### src/rtl/instr_fetch_unit.sv
// Instruction fetch: walks a PC through instruction memory, decodes each word and hands it
// to execute over valid/ready. Define FETCH_TRACE_EN to add the instr_count handshake counter.
module instr_fetch_unit #(
  parameter int unsigned AW       = 9,
  parameter int unsigned IMEM_LAT = 1
) (
  input  logic          clock,
  input  logic          reset,
  input  logic          working,
  output logic [AW-1:0] imem_addr,
  output logic          imem_ren,
  input  logic [31:0]   imem_rdat,
  output logic          out_valid,
  input  logic          out_ready,
  output logic [3:0]    icode,
  output logic [3:0]    ifun,
  output logic [7:0]    ra,
  output logic [7:0]    rb,
  output logic [15:0]   imm,
  output logic [AW-1:0] instr_pc,
  output logic          halted,
  output logic          illegal
`ifdef FETCH_TRACE_EN
  ,
  output logic [15:0]   instr_count
`endif
);

  typedef enum logic [2:0] {
    StIdle,
    StReq,
    StWait,
    StOut,
    StStop
  } fetchStateE;

  fetchStateE    state;
  logic [AW-1:0] pc;
  logic [1:0]    waitCnt;
  logic          lastWait;

  assign imem_addr = pc;
  assign lastWait  = (waitCnt == 2'(IMEM_LAT - 1));

  always_ff @(posedge clock) begin
    if (reset) begin
      state     <= StIdle;
      pc        <= '0;
      waitCnt   <= '0;
      imem_ren  <= 1'b0;
      out_valid <= 1'b0;
      icode     <= '0;
      ifun      <= '0;
      ra        <= '0;
      rb        <= '0;
      imm       <= '0;
      instr_pc  <= '0;
      halted    <= 1'b0;
      illegal   <= 1'b0;
`ifdef FETCH_TRACE_EN
      instr_count <= '0;
`endif
    end else begin
      unique case (state)
        StIdle: begin
          pc <= '0;
          if (working) begin
            state    <= StReq;
            imem_ren <= 1'b1;
          end
        end

        StReq: begin
          imem_ren <= 1'b0;
          if (!working) begin
            state     <= StIdle;
            pc        <= '0;
            out_valid <= 1'b0;
`ifdef FETCH_TRACE_EN
            instr_count <= '0;
`endif
          end else begin
            state   <= StWait;
            waitCnt <= '0;
          end
        end

        StWait: begin
          // Abort drops the in-flight read; its data is never latched.
          if (!working) begin
            state     <= StIdle;
            pc        <= '0;
            out_valid <= 1'b0;
`ifdef FETCH_TRACE_EN
            instr_count <= '0;
`endif
          end else if (lastWait) begin
            icode     <= imem_rdat[31:28];
            ifun      <= imem_rdat[27:24];
            ra        <= imem_rdat[23:16];
            rb        <= imem_rdat[15:8];
            imm       <= imem_rdat[15:0];
            instr_pc  <= pc;
            out_valid <= 1'b1;
            state     <= StOut;
          end else begin
            waitCnt <= waitCnt + 2'd1;
          end
        end

        StOut: begin
          // Abort outranks acceptance, so the presented word is not consumed.
          if (!working) begin
            state     <= StIdle;
            pc        <= '0;
            out_valid <= 1'b0;
`ifdef FETCH_TRACE_EN
            instr_count <= '0;
`endif
          end else if (out_ready) begin
            out_valid <= 1'b0;
`ifdef FETCH_TRACE_EN
            if (instr_count != 16'hFFFF) instr_count <= instr_count + 16'd1;
`endif
            if (icode == 4'd0) begin
              state  <= StStop;
              halted <= 1'b1;
            end else if (icode >= 4'd4) begin
              state   <= StStop;
              halted  <= 1'b1;
              illegal <= 1'b1;
            end else begin
              pc       <= pc + AW'(1);
              state    <= StReq;
              imem_ren <= 1'b1;
            end
          end
        end

        StStop: begin
          if (!working) begin
            state   <= StIdle;
            pc      <= '0;
            halted  <= 1'b0;
            illegal <= 1'b0;
`ifdef FETCH_TRACE_EN
            instr_count <= '0;
`endif
          end
        end

        default: state <= StIdle;
      endcase
    end
  end

endmodule
### config.mk
export PLATFORM = asap7
export DESIGN_NAME = instr_fetch_unit
export DESIGN_NICKNAME = d
export VERILOG_FILES = /design/src/rtl/instr_fetch_unit.sv
export SDC_FILE = /design/constraint.sdc
export NUM_CORES = 1
export LEC_CHECK = 0
export BUFFER_PORTS_ARGS = -buffer_cell BUFx2_ASAP7_75t_R
export CAP_MARGIN = 20
export CELL_PAD_IN_SITES_DETAIL_PLACEMENT = 1
export CELL_PAD_IN_SITES_GLOBAL_PLACEMENT = 1
export CORE_ASPECT_RATIO = 1.75
export CORE_UTILIZATION = 40
export CORNER = TC
export DETAILED_ROUTE_END_ITERATION = 10
export PLACE_DENSITY = 0.78
export SLEW_MARGIN = 40
export SYNTH_ARGS = -nofsm -noshare
export SYNTH_HDL_FRONTEND = slang
export SYNTH_SLANG_ARGS = --single-unit
export TNS_END_PERCENT = 50
### constraint.sdc
# times in ps, capacitances in fF
create_clock -name clock -period 295 [get_ports clock]
set_clock_uncertainty 10 [all_clocks]
set_input_delay 14.75 -clock clock [delete_from_list [all_inputs] [get_ports clock]]
set_output_delay 14.75 -clock clock [all_outputs]
set_load 0.5 [all_outputs]
======== Yosys cells after proc, flatten, opt, wreduce, memory -nomap -nowiden ========
Cells that the tools add are included.
storage, ports and cells
  memory bits (writable) .................. 0
  input port bits ......................... 36
  memory bits (read-only) ................. 0
  flip-flop bits (word level) ............. 67
  latch bits .............................. 0
  word-level logic and storage cells ...... 95
  memories kept ........................... 0
  output and inout bits ................... 62
cells by class
  add/subtract/negate cells ............... 2
  bitwise operators ....................... 0
  shift operators ......................... 0
  order comparisons ....................... 1
  equal/unequal tests ..................... 21
  reduce and logical (&&, ||, !) cells .... 17
  divide/modulo/power cells ............... 0
  multipliers ............................. 0
  mux-type cells .......................... 41
operator list
  cell                   count
  $mux W9                5
  $pmux W9 S3            1
  $mux W3                8
  $ne A2 B2 Y1 const B   12
  $mux W1                17
  $ne A3 B3 Y1 const B   5
  $pmux W3 S5            1
  $reduce_and A4 Y1      3
  $reduce_and A6 Y1      2
  $reduce_and A5 Y1      2
  $add A9 B1 Y9 const B  1
  $reduce_bool A3 Y1     3
  $mux W2                4
  $eq A3 B2 Y1 const B   2
  $pmux W1 S3            2
  $ge A4 B3 Y1 const B   1
  $logic_not A4 Y1       1
  $pmux W1 S2            2
  $pmux W2 S2            1
  $reduce_bool A2 Y1     2
  $eq A3 B1 Y1 const B   1
  $eq A3 B3 Y1 const B   1
  $logic_not A3 Y1       1
  $reduce_and A3 Y1      1
  3 further kinds        3

======== Logic depth before layout (Yosys ltp) ========
Gate-level depths: netlist of the first run.
  depth in word-level cells ............... 6
  mapped depth ............................ 7
  mapped depth without buffers ............ 5

======== Worst setup path before layout of the first run ========
No wires, ideal clock.
  path kind ............................... reg-to-reg
  start point ............................. reg pc[0], in the netlist imem_addr[0]
  end point ............................... reg pc[8], in the netlist imem_addr[8]
  arrival ................................. 230.7 ps
  stages on the path, launching flop included .. 6
  library setup time ...................... 21.6 ps
  setup slack ............................. 32.6 ps
  buffers on the path ..................... 1
  data required time ...................... 263.4 ps
  period minus slack after synthesis ...... 262.4 ps
  cells stage by stage .................... DFFHQNx1 -> BUFx6f -> OR3x2 -> OR5x1 -> OR4x1 -> AOI21x1
between the ends
  word-level cells in the longest chain between the ends .. 6
ends and longest elaborated chain
  item                    line  source
  start, declared         38    logic [AW-1:0] pc;
  start signal, assigned  133   pc <= pc + AW'(1);
  $add A9 B1 Y9           133
  $mux W9                 128   end else if (icode >= 4'd4) begin
  $mux W9                 125   if (icode == 4'd0) begin
  $mux W9                 120   end else if (out_ready) begin
  $mux W9                 113   if (!working) begin
  $pmux W9 S3             64    unique case (state)
Every way passes these cells. The select of a mux whose other input is x is not followed.
A chain may end at the register's enable or synchronous reset.

======== Final worst setup path of the first run ========
  start point ............................. reg state[0]
  end point ............................... reg pc[4], in the netlist imem_addr[4]
between the ends
  word-level cells in the longest chain between the ends .. 4
ends and longest elaborated chain
  item                                                                        line  source
  start, declared                                                             37    fetchStateE state;
  start signal, assigned                                                      47    state <= StIdle;
  start signal, assigned                                                      68    state <= StReq;
  start signal, assigned                                                      76    state <= StIdle;
  $eq A3 B3 Y1 (tied with other cells)                                        64
  $reduce_or A3 Y1 (no source line)                                           n/a
  $ne A2 B2 Y1 (no source line) / $reduce_bool A3 Y1 (equally long branches)  n/a
  $reduce_and A5 Y1 (no source line)                                          n/a
Parallel ways exist; a longest one is shown, timed or not.

==> impl_metrics.env, run 1 <==
export IMPL_outcome="complete, no violations"
export IMPL_grt_pass1_vias=3706
export IMPL_arrival_ps=316
export IMPL_floorplan_initialDensity_pct=40.8
export IMPL_postRouteWirelength_mm=1.12
export IMPL_detailed_place_hpwl_um=742
export IMPL_root_buffer="BUFx4_ASAP7_75t_R"
export IMPL_die_h_um=15.4
export IMPL_synth_xor_area_share_pct=0.393
export IMPL_crit_path_end_kind="flip-flop"
export IMPL_synth_largest_area_cell="DFFHQNx1_ASAP7_75t_R"
export IMPL_num_nets_final=530
export IMPL_antenna_diode_count=0
export IMPL_critPathLaunchType="flip-flop"
export IMPL_routed_via_count=3690
export IMPL_worst_slew_margin_rel_pct=67.3
export IMPL_cts_repair_resize_count=0
export IMPL_max_vdd_ir_drop_mv=3.15
export IMPL_synth_area_per_cell_um2=0.121
export IMPL_synth_top_cells_by_count="INVx1_ASAP7_75t_R (64), DFFHQNx1_ASAP7_75t_R (59), AO21x1_ASAP7_75t_R (53)"
export IMPL_synth_top_cells_by_area="DFFHQNx1_ASAP7_75t_R (42%), OA211x2_ASAP7_75t_R (13%), AO21x1_ASAP7_75t_R (11%)"
export IMPL_die_width_um=9.63
export IMPL_synth_lib_cells_used_distinct=25
export IMPL_m4WireLength_um=76
export IMPL_design_die_area_um2=148
export IMPL_ctsLongestPathBuffers=2
export IMPL_critPathMaxFanout=10
export IMPL_clock_sinks=59
export IMPL_drv_max_cap_violation_count=0
export IMPL_grt_start_max_net_pins=42
export IMPL_design_area_um2=57.1
export IMPL_path_category_of_the_worst_min_delay_check="input pin to flip-flop"
export IMPL_drt_m2_wl_um=377
export IMPL_ant_nets=0
export IMPL_leakagePower_uw=0.0589
export IMPL_synth_adder_area_share_pct=0.322
export IMPL_worst_slew_pin_slew_ps=105
export IMPL_cts_htree_levels=3
export IMPL_synth_seq_cells=59
export IMPL_share_of_the_synthesized_area_in_the_top_cell_type_pct=42.2
export IMPL_flow_area_growth_from_synthesis_pct=40.1
export IMPL_cts_reportedPaths_clkPinSlew_ps=21
export IMPL_io_pins=98
export IMPL_hold_viol_final=0
export IMPL_slew_viol_final=0
export IMPL_worst_skew_pair_late_latency_ps=62
export IMPL_detailedRoute_firstPassIterationCount=2
export IMPL_timing_setup_tns_ps=0
export IMPL_most_common_cell_in_the_synthesized_netlist="INVx1_ASAP7_75t_R"
export IMPL_synth_async_sr_flop_share_pct=0
export IMPL_synth_simple_gate_area_share_pct=13.0
export IMPL_syn_inst_count=336
export IMPL_fmax_mhz=3590
export IMPL_first_drt_iteration_drcs=100
export IMPL_dominant_combinational_cell_family_by_area_after_synthesis="compound AO/OA/AOI/OAI gates"
export IMPL_wl_m3_um=597
export IMPL_gr_usage_all_layers_pct=9.55
export IMPL_period_minus_slack_ps=279
export IMPL_grt_remaining_overflow=0
export IMPL_setup_violations_final=0
export IMPL_ys_warnings_count=1
export IMPL_syn_nets=372
export IMPL_number_of_standard_cell_rows_in_the_floorplan=49
export IMPL_crit_type="flip-flop to flip-flop"
export IMPL_synth_compound_area_share_pct=30.9
export IMPL_layout_cell_share_with_drive_strength_beyond_1_pct=51.3
export IMPL_route_detailed_vias_per_inst=6.18
export IMPL_core_area_um2=100
export IMPL_post_route_drc_count=0
export IMPL_rsz0062_at_grt="false"
export IMPL_fill_cell_instance_count_of_the_final_layout=794
export IMPL_top_layer="M5"
export IMPL_post_dp_cell_area_um2=49.5
export IMPL_gp_congestion=0.507
export IMPL_wl_per_cell_um=1.87
export IMPL_cts_inserted_buffers=9
export IMPL_critical_path_required_ps=333
export IMPL_power_density_cell_area_nw_per_um2=10400
export IMPL_timing_final_crit_share_pct=94.5
export IMPL_yosysSeqAreaShare_pct=42.2
export IMPL_ys_flop_type="DFFHQNx1_ASAP7_75t_R"
export IMPL_tritoncts="done"
export IMPL_total_standard_cell_area_after_synthesis_um2=40.8
export IMPL_first_pass_grt_wire_length_mm=1.76
export IMPL_port_buffer_count=97
[registers in the layout (all words and copies together), names as in the netlist]
signal and flops:
illegal 1, state 3, out_valid 1, halted 1
icode 4, imm 8, ifun 4, imem_ren 1
waitCnt 2, instr_pc 9, rb 8, imem_addr 9
ra 8
[metal layers]
metal  GRT usage (%)  up-vias
M5              4.13        0
M6                 0        0
M7                 0        -
M3              21.4      192
M4              2.25       74
M1                 -     1453
M2              18.2     1971
[final cells by class]
| type | count | area [um2] | area share, % |
|---|---|---|---|
| clock buffers | 16 | 2.65 | 4.65 |
| inverters | 64 | 2.80 | 4.90 |
| multi-input cells | 180 | 18.2 | 31.8 |
| flip-flops and latches | 59 | 17.2 | 30.1 |
| well taps | 98 | 2.86 | 5.01 |
| repair buffers | 180 | 13.4 | 23.5 |
[worst max-delay path, stage by stage, from the launching register on]
cell and delay (ps):
DFFHQNx1_ASAP7_75t_R 82, OR5x1_ASAP7_75t_R 53, OR3x1_ASAP7_75t_R 53, OR4x2_ASAP7_75t_R 54
AOI21x1_ASAP7_75t_R 12
[logic make-up (layout without fill, tap and decap cells)]
kind of cell | count (synthesis) | in the layout
AO/OA/AOI/OAI | 121 | 121
XOR/XNOR | 1 | 1
adder cells (fa/ha/maj) | 1 | 1
buffers and inverters | 97 | 260
flip-flops | 59 | 59
AND/OR/NAND/NOR | 57 | 57
[stage by stage]
| step | setup WS [ps] | power [uW] | std cells | util [%] | hold slack [ps] |
|---|---|---|---|---|---|
| detailed placement | 19.2 | 314 | 513 | 49.5 | 40.7 |
| CTS | 18.6 | 593 | 597 | 57.1 | 2.42 |
| finish | 16.3 | 592 | 597 | 57.1 | 6.87 |
| floorplan | 32.6 | 297 | 336 | - | 15.7 |
| global route | 9.47 | 604 | 597 | 57.1 | 4.15 |
| global placement | 21.3 | 313 | 513 | 49.5 | 40.5 |
[cells in the final DEF (no fill, tap or decap)]
| cell type | synthesis | final |
|---|---|---|
| AO21x1_ASAP7_75t_R | 53 | 53 |
| AOI21x1_ASAP7_75t_R | 10 | 10 |
| OA211x2_ASAP7_75t_R | 45 | 45 |
| OAI21x1_ASAP7_75t_R | 6 | 6 |
| NAND2x1_ASAP7_75t_R | 12 | 12 |
| OA21x2_ASAP7_75t_R | 4 | 4 |
| BUFx2_ASAP7_75t_R | 29 | 168 |
| AND3x1_ASAP7_75t_R | 2 | 2 |
| MAJx2_ASAP7_75t_R | 1 | 1 |
| BUFx10_ASAP7_75t_R | 0 | 1 |
| BUFx6f_ASAP7_75t_R | 2 | 1 |
| XNOR2x2_ASAP7_75t_R | 1 | 1 |
| DFFHQNx1_ASAP7_75t_R | 59 | 59 |
| BUFx4_ASAP7_75t_R | 0 | 9 |
| INVx1_ASAP7_75t_R | 64 | 64 |
| OR3x2_ASAP7_75t_R | 1 | 1 |
| OR3x1_ASAP7_75t_R | 15 | 15 |
| AND5x1_ASAP7_75t_R | 1 | 1 |
| AND4x1_ASAP7_75t_R | 5 | 5 |
| OR4x1_ASAP7_75t_R | 3 | 3 |
| AO221x1_ASAP7_75t_R | 3 | 3 |
| AND2x2_ASAP7_75t_R | 5 | 5 |
| NOR2x1_ASAP7_75t_R | 7 | 7 |
| BUFx3_ASAP7_75t_R | 2 | 14 |
| OR2x2_ASAP7_75t_R | 1 | 1 |
| OR4x2_ASAP7_75t_R | 2 | 2 |
| BUFx24_ASAP7_75t_R | 0 | 3 |
| OR5x1_ASAP7_75t_R | 3 | 3 |
[power by group]
part	internal, uW	switching [uW]
combinational	41.6	30.6
sequential	244	3.48
clock	180	92.2
total	465	126
[final timing paths]
| check | endpoint | start | slack [ps] | cells past startpoint |
|---|---|---|---|---|
| hold / removal | out_valid | reset | 7 | 4 |
| setup reg to reg | imem_addr[4] | state[0] | 16 | 4 |
| hold reg to reg | halted | halted | 43 | 1 |
| setup / recovery | imem_addr[4] | state[0] | 16 | 4 |
[repair_timing]
action / in CTS / in global routing
hold endpoints to repair: 45 / 0
setup buffers: 0 / 0
hold buffers: 68 / 0
No activity file was read; power rests on OpenSTA's default activity.
==> inputs of run 2 (changes only) <==
--- a/config.mk
+++ b/config.mk
@@ -10,10 +10,10 @@
 export CELL_PAD_IN_SITES_DETAIL_PLACEMENT = 1
 export CELL_PAD_IN_SITES_GLOBAL_PLACEMENT = 1
 export CORE_ASPECT_RATIO = 1.75
-export CORE_UTILIZATION = 40
+export CORE_UTILIZATION = 35
 export CORNER = TC
 export DETAILED_ROUTE_END_ITERATION = 10
-export PLACE_DENSITY = 0.78
+export PLACE_DENSITY = 0.7
 export SLEW_MARGIN = 40
 export SYNTH_ARGS = -nofsm -noshare
 export SYNTH_HDL_FRONTEND = slang
==> run 2 against run 1 <==
  * Critical path depth up 1
  * Die area up 12%
  * Register-to-register slack worse by 3 ps
  * Largest cell class unchanged
  * Clock power down 35%
  * Critical endpoint is now instr_pc[5]
  * Maximum frequency down 1.1%
  * Total power down 16%
  * Hold slack worse by 1.5 ps
  * Global-route usage down 1.3 points
  * Sequential share of layout area up 0.34 points
  * Design area down 1.0%
==> impl_metrics.env, run 2 (synthesis results as in run 1) <==
export IMPL_detailedRoute_firstPassIterationCount=3
export IMPL_commonest_non_fill_non_tap_cell_in_the_layout="BUFx2_ASAP7_75t_R"
export IMPL_setup_slack_placement_ps=9.23
export IMPL_root_buffer="BUFx4_ASAP7_75t_R"
export IMPL_design_area_um2=56.5
export IMPL_floorplan_initialDensity_pct=35.8
export IMPL_timing_final_crit_share_pct=95.5
export IMPL_route_detailed_vias_per_inst=5.98
export IMPL_num_nets_final=534
export IMPL_clock_sinks=59
export IMPL_rsz0062_at_grt="false"
export IMPL_seqCellArea_um2=17.2
export IMPL_worst_skew_pair_late_latency_ps=61
export IMPL_post_route_worst_setup_slack_ps=13.2
export IMPL_critPathMaxFanout=29
export IMPL_ant_nets=0
export IMPL_outcome="complete, no violations"
export IMPL_critical_path_required_ps=334
export IMPL_cts_reportedPaths_clkPinSlew_ps=19
export IMPL_multi_input_combinational_cell_area_um2=18.2
export IMPL_ctsLongestPathBuffers=2
export IMPL_detailed_place_hpwl_um=753
export IMPL_first_drt_iteration_drcs=80
export IMPL_arrival_ps=321
export IMPL_setup_violations_final=0
export IMPL_timing_setup_tns_ps=0
export IMPL_cts_htree_levels=3
export IMPL_slew_viol_final=0
export IMPL_leakagePower_uw=0.0575
export IMPL_cts_inserted_buffers=9
export IMPL_fill_cell_instance_count_of_the_final_layout=861
export IMPL_gr_usage_all_layers_pct=8.28
export IMPL_post_cts_repair_setup_buffers=0
export IMPL_max_vdd_ir_drop_mv=2.62
export IMPL_wl_per_cell_um=1.80
export IMPL_path_category_of_the_worst_min_delay_check="input pin to flip-flop"
export IMPL_routed_via_count=3620
export IMPL_fmax_mhz=3550
export IMPL_hold_viol_final=0
export IMPL_final_cell_mix="BUFx2_ASAP7_75t_R (169), INVx1_ASAP7_75t_R (64), DFFHQNx1_ASAP7_75t_R (58)"
export IMPL_crit_type="flip-flop to flip-flop"
export IMPL_period_minus_slack_ps=282
export IMPL_die_h_um=16.3
export IMPL_grt_start_max_net_pins=41
export IMPL_die_width_um=10.2
export IMPL_total_power_uw=499
export IMPL_worst_slew_margin_rel_pct=67.3
export IMPL_antenna_diode_count=0
export IMPL_worst_slew_pin_slew_ps=105
export IMPL_port_buffer_count=97
export IMPL_crit_path_end_kind="flip-flop"
export IMPL_flow_area_growth_from_synthesis_pct=38.6
export IMPL_io_pins=98
export IMPL_design_die_area_um2=165
export IMPL_core_area_um2=114
export IMPL_gp_congestion=0.511
export IMPL_power_density_cell_area_nw_per_um2=8830
export IMPL_first_pass_grt_wire_length_mm=1.74
export IMPL_post_dp_cell_area_um2=49.7
export IMPL_grt_pass1_vias=3763
export IMPL_post_route_drc_count=0
export IMPL_critPathLaunchType="flip-flop"
export IMPL_grt_remaining_overflow=0
export IMPL_tritoncts="done"
export IMPL_number_of_standard_cell_rows_in_the_floorplan=52
export IMPL_layout_cell_share_with_drive_strength_beyond_1_pct=51.7
export IMPL_finish_utilization_pct=49.7
export IMPL_reg2reg_setup_slack_ps=13
export IMPL_postRouteWirelength_mm=1.09
export IMPL_drv_max_cap_violation_count=0
[run 2: area by class of cell]
class	instances	area share, %
Multi-Input combinational cell	180	32.2
Sequential cell	59	30.5
Timing Repair Buffer	184	24.2
Tap cell	104	5.37
Inverter	64	4.95
Clock buffer	13	2.68
Clock inverter	1	0.129
[run 2: where the power goes]
group / internal [uW] / switching (uW)
logic: 42.5 / 30.9
clock network: 93.7 / 84.1
registers: 245 / 3.25
[run 2: path summary, 6_finish.rpt]
path | from | end | cells after the start
max | state[1] | instr_pc[5] | 5
min | working | state[2] | 4
max reg2reg | state[1] | instr_pc[5] | 5
min reg2reg | illegal | illegal | 1
[run 2: timing repair]
action                     CTS  global route
setup endpoints to repair    0            22
hold endpoints to repair    45             0
hold buffers                71             0
gates resized for setup      0             2
[run 2: metal layers]
layer / share of wire (%) / vias up / global-route usage (%) / routed length (um)
M1: - / 1459 / - / -
M2: 35 / 1934 / 15.6 / 384
M3: 54 / 159 / 18.6 / 589
M4: 5.8 / 68 / 2.29 / 63
M5: 5.1 / 0 / 3.37 / 56
M6: 0 / 0 / 0 / 0
M7: 0 / - / 0 / 0
[run 2: worst max-delay path, stage by stage, from the launching register on]
cell                  delay [ps]
DFFHQNx2_ASAP7_75t_R          77
INVx1_ASAP7_75t_R             30
AND4x1_ASAP7_75t_R            48
BUFx4f_ASAP7_75t_R            40
AO21x1_ASAP7_75t_R            26
OA211x2_ASAP7_75t_R           26
[run 2: metrics by stage]
stage	std cells	hold slack, ps
after floorplan	336	15.7
after global placement	520	35.3
after CTS	605	2.36
after global routing	605	2.64
after detailed placement	520	35.3
final	605	5.41
==> inputs of run 3 (changes only) <==
--- a/config.mk
+++ b/config.mk
@@ -10,8 +10,10 @@
 export CELL_PAD_IN_SITES_DETAIL_PLACEMENT = 1
 export CELL_PAD_IN_SITES_GLOBAL_PLACEMENT = 1
 export CORE_ASPECT_RATIO = 1.75
+export CORE_MARGIN = 1.2
 export CORE_UTILIZATION = 35
 export CORNER = TC
+export CTS_CLUSTER_DIAMETER = 30
 export DETAILED_ROUTE_END_ITERATION = 10
 export PLACE_DENSITY = 0.7
 export SLEW_MARGIN = 40
==> run 3 against run 2 <==
  * Final cell count decreased by 0.33%
  * Critical path type unchanged
  * Design area grew 0.67%
  * Sequential share of layout area is 0.23 points lower
  * Highest routed layer unchanged
  * Combinational power decreased by 3.1%
  * Routed wire length hardly changed
  * Clock power increased by 30%
  * Register-to-register slack about the same
  * Utilization is 0.33 points higher
  * Count of clock-buffer cells in the layout is 2 higher
  * Worst setup slack worse by 0.056 ps
  * Sequential power about the same
  * Via count shrank 1.0%
==> impl_metrics.env, run 3 (synthesis results as in run 1) <==
export IMPL_outcome="complete, no violations"
export IMPL_worstReg2RegStart="state[0]"
export IMPL_setup_violations_final=0
export IMPL_period_minus_slack_ps=282
export IMPL_grt_remaining_overflow=0
export IMPL_critPathMaxFanout=10
export IMPL_layout_cell_share_with_drive_strength_beyond_1_pct=51.3
export IMPL_cts_htree_levels=3
export IMPL_clock_sinks=59
export IMPL_fmax_mhz=3550
export IMPL_r2r_cells=6
export IMPL_crit_path_end_kind="flip-flop"
export IMPL_postRouteWirelength_mm=1.09
export IMPL_power_density_cell_area_nw_per_um2=9680
export IMPL_rsz0062_at_grt="false"
export IMPL_critical_path_required_ps=332
export IMPL_flow_area_growth_from_synthesis_pct=39.5
export IMPL_cell_with_the_largest_stage_delay_on_the_worst_path="DFFHQNx1_ASAP7_75t_R"
export IMPL_cts_reportedPaths_clkPinSlew_ps=22
export IMPL_root_buffer="BUFx4_ASAP7_75t_R"
export IMPL_seqCellArea_um2=17.2
export IMPL_arrival_ps=319
export IMPL_fill_cell_instance_count_of_the_final_layout=855
export IMPL_hold_end="rb[4]"
export IMPL_final_cell_mix="BUFx2_ASAP7_75t_R (168), INVx1_ASAP7_75t_R (64), DFFHQNx1_ASAP7_75t_R (59)"
export IMPL_route_detailed_vias_per_inst=5.94
export IMPL_post_route_drc_count=0
export IMPL_worst_slew_pin_slew_ps=111
export IMPL_first_pass_grt_wire_length_mm=1.72
export IMPL_multi_input_combinational_cell_area_um2=18.2
export IMPL_num_nets_final=530
export IMPL_worst_hold_path_depth=4
export IMPL_detailed_place_hpwl_um=744
export IMPL_crit_type="flip-flop to flip-flop"
export IMPL_core_area_um2=114
export IMPL_cp_slowest_stage_delay_ps=82
export IMPL_cts_repair_resize_count=0
export IMPL_commonest_non_fill_non_tap_cell_in_the_layout="BUFx2_ASAP7_75t_R"
export IMPL_routed_via_count=3583
export IMPL_grt_pass1_vias=3629
export IMPL_number_of_buffers_inserted_for_hold_repair_after_clock_tree_synthesis=70
export IMPL_path_category_of_the_worst_min_delay_check="input pin to flip-flop"
export IMPL_max_vdd_ir_drop_mv=2.78
export IMPL_leakagePower_uw=0.0584
export IMPL_die_width_um=10.6
export IMPL_port_buffer_count=97
export IMPL_gr_usage_all_layers_pct=7.70
export IMPL_antenna_diode_count=0
export IMPL_worst_skew_pair_late_latency_ps=62
export IMPL_cp_common_cell="AO21x1_ASAP7_75t_R"
export IMPL_number_of_standard_cell_rows_in_the_floorplan=52
export IMPL_worst_slew_margin_rel_pct=65.2
export IMPL_wl_per_cell_um=1.81
export IMPL_sum_of_buffers_and_inverters_on_the_critical_path=1
export IMPL_tritoncts="done"
export IMPL_io_pins=98
export IMPL_stdcell_count=603
export IMPL_first_drt_iteration_drcs=76
export IMPL_grt_start_max_net_pins=43
export IMPL_gp_congestion=0.526
export IMPL_ctsLongestPathBuffers=2
export IMPL_critPathLaunchType="flip-flop"
export IMPL_timing_setup_tns_ps=0
export IMPL_cell_breakdown_of_the_critical_path="AND2x2 > MAJx2 > AO21x1 > BUFx3 > AO21x1 > AOI21x1"
export IMPL_reg2reg_setup_slack_ps=13
export IMPL_total_power_uw=551
export IMPL_dpl_cell_count=517
export IMPL_hold_path_startpoint="imem_rdat[12]"
export IMPL_floorplan_initialDensity_pct=35.8
export IMPL_ant_nets=0
export IMPL_design_die_area_um2=176
export IMPL_hold_viol_final=0
export IMPL_slew_viol_final=0
export IMPL_post_cts_repair_setup_buffers=0
export IMPL_drv_max_cap_violation_count=0
export IMPL_timing_final_crit_share_pct=95.6
export IMPL_crit_reg2reg_capture="imem_addr[4]"
export IMPL_die_h_um=16.7
export IMPL_cts_inserted_buffers=9
export IMPL_cpLargestDelayFamily="flip-flops"
export IMPL_detailedRoute_firstPassIterationCount=3
==> run 3: changes by cell type in the layout (fill, tap and decap cells not counted) <==
| cell | previous run | this run |
|---|---|---|
| BUFx4f_ASAP7_75t_R | 2 | 1 |
| BUFx3_ASAP7_75t_R | 15 | 11 |
| BUFx6f_ASAP7_75t_R | 0 | 2 |
| BUFx24_ASAP7_75t_R | 0 | 1 |
| BUFx10_ASAP7_75t_R | 2 | 3 |
| DFFHQNx1_ASAP7_75t_R | 58 | 59 |
| DFFHQNx2_ASAP7_75t_R | 1 | 0 |
| BUFx2_ASAP7_75t_R | 169 | 168 |
==> run 3: how the worst max path moves through the flow <==
stage / cells after the start / end / from / slack (ps)
floorplan: 5 / imem_addr[8] / imem_addr[0] / 33
global placement: 4 / imem_addr[4] / state[0] / 17
detailed placement: 4 / imm[7] / state[0] / 15
CTS: 4 / imem_addr[4] / state[0] / 16
global route: 6 / imem_addr[1] / state[0] / 5
finish: 6 / imem_addr[4] / state[0] / 13
==> run 3: worst reg2reg max path: stages (launching register included) <==
cell and delay (ps):
DFFHQNx1_ASAP7_75t_R 82, AND2x2_ASAP7_75t_R 46, MAJx2_ASAP7_75t_R 30, AO21x1_ASAP7_75t_R 33, BUFx3_ASAP7_75t_R 30, AO21x1_ASAP7_75t_R 25, AOI21x1_ASAP7_75t_R 12
==> run 3: power by group <==
group	leakage, uW	internal [uW]	switching [uW]	total [uW]
combinational	0.0424	41.2	29.9	71.1
sequential	0.0129	244	3.66	248
clock	0.00299	141	90.4	232
total	0.0584	427	124	551
==> run 3: routing by layer <==
layer  track usage (%)  routed length [um]  vias up
M3                16.9                 580      172
M6                   0                   0        0
M5                3.23                  61        0
M1                   -                   -     1453
M4                2.40                  60       74
M7                   0                   0        -
M2                14.6                 391     1884
==> run 3: cell type report <==
class / instances / share of cell area, %
timing repair buffer: 180 / 23.6
multi-input combinational: 180 / 32.0
sequential: 59 / 30.2
tap: 104 / 5.33
clock inverter: 1 / 0.128
inverter: 64 / 4.92
clock buffer: 15 / 3.79
==> run 3: through the flow <==
stage	hold slack, ps	area [um2]	util [%]	setup WS [ps]
floorplan	15.7	40.8	-	32.6
global placement	40.5	49.5	43.6	17.4
detailed placement	40.8	49.5	43.6	15.5
CTS	3.88	56.9	50.0	15.8
global route	2.42	56.9	50.0	4.98
finish	6.83	56.9	50.0	13.1
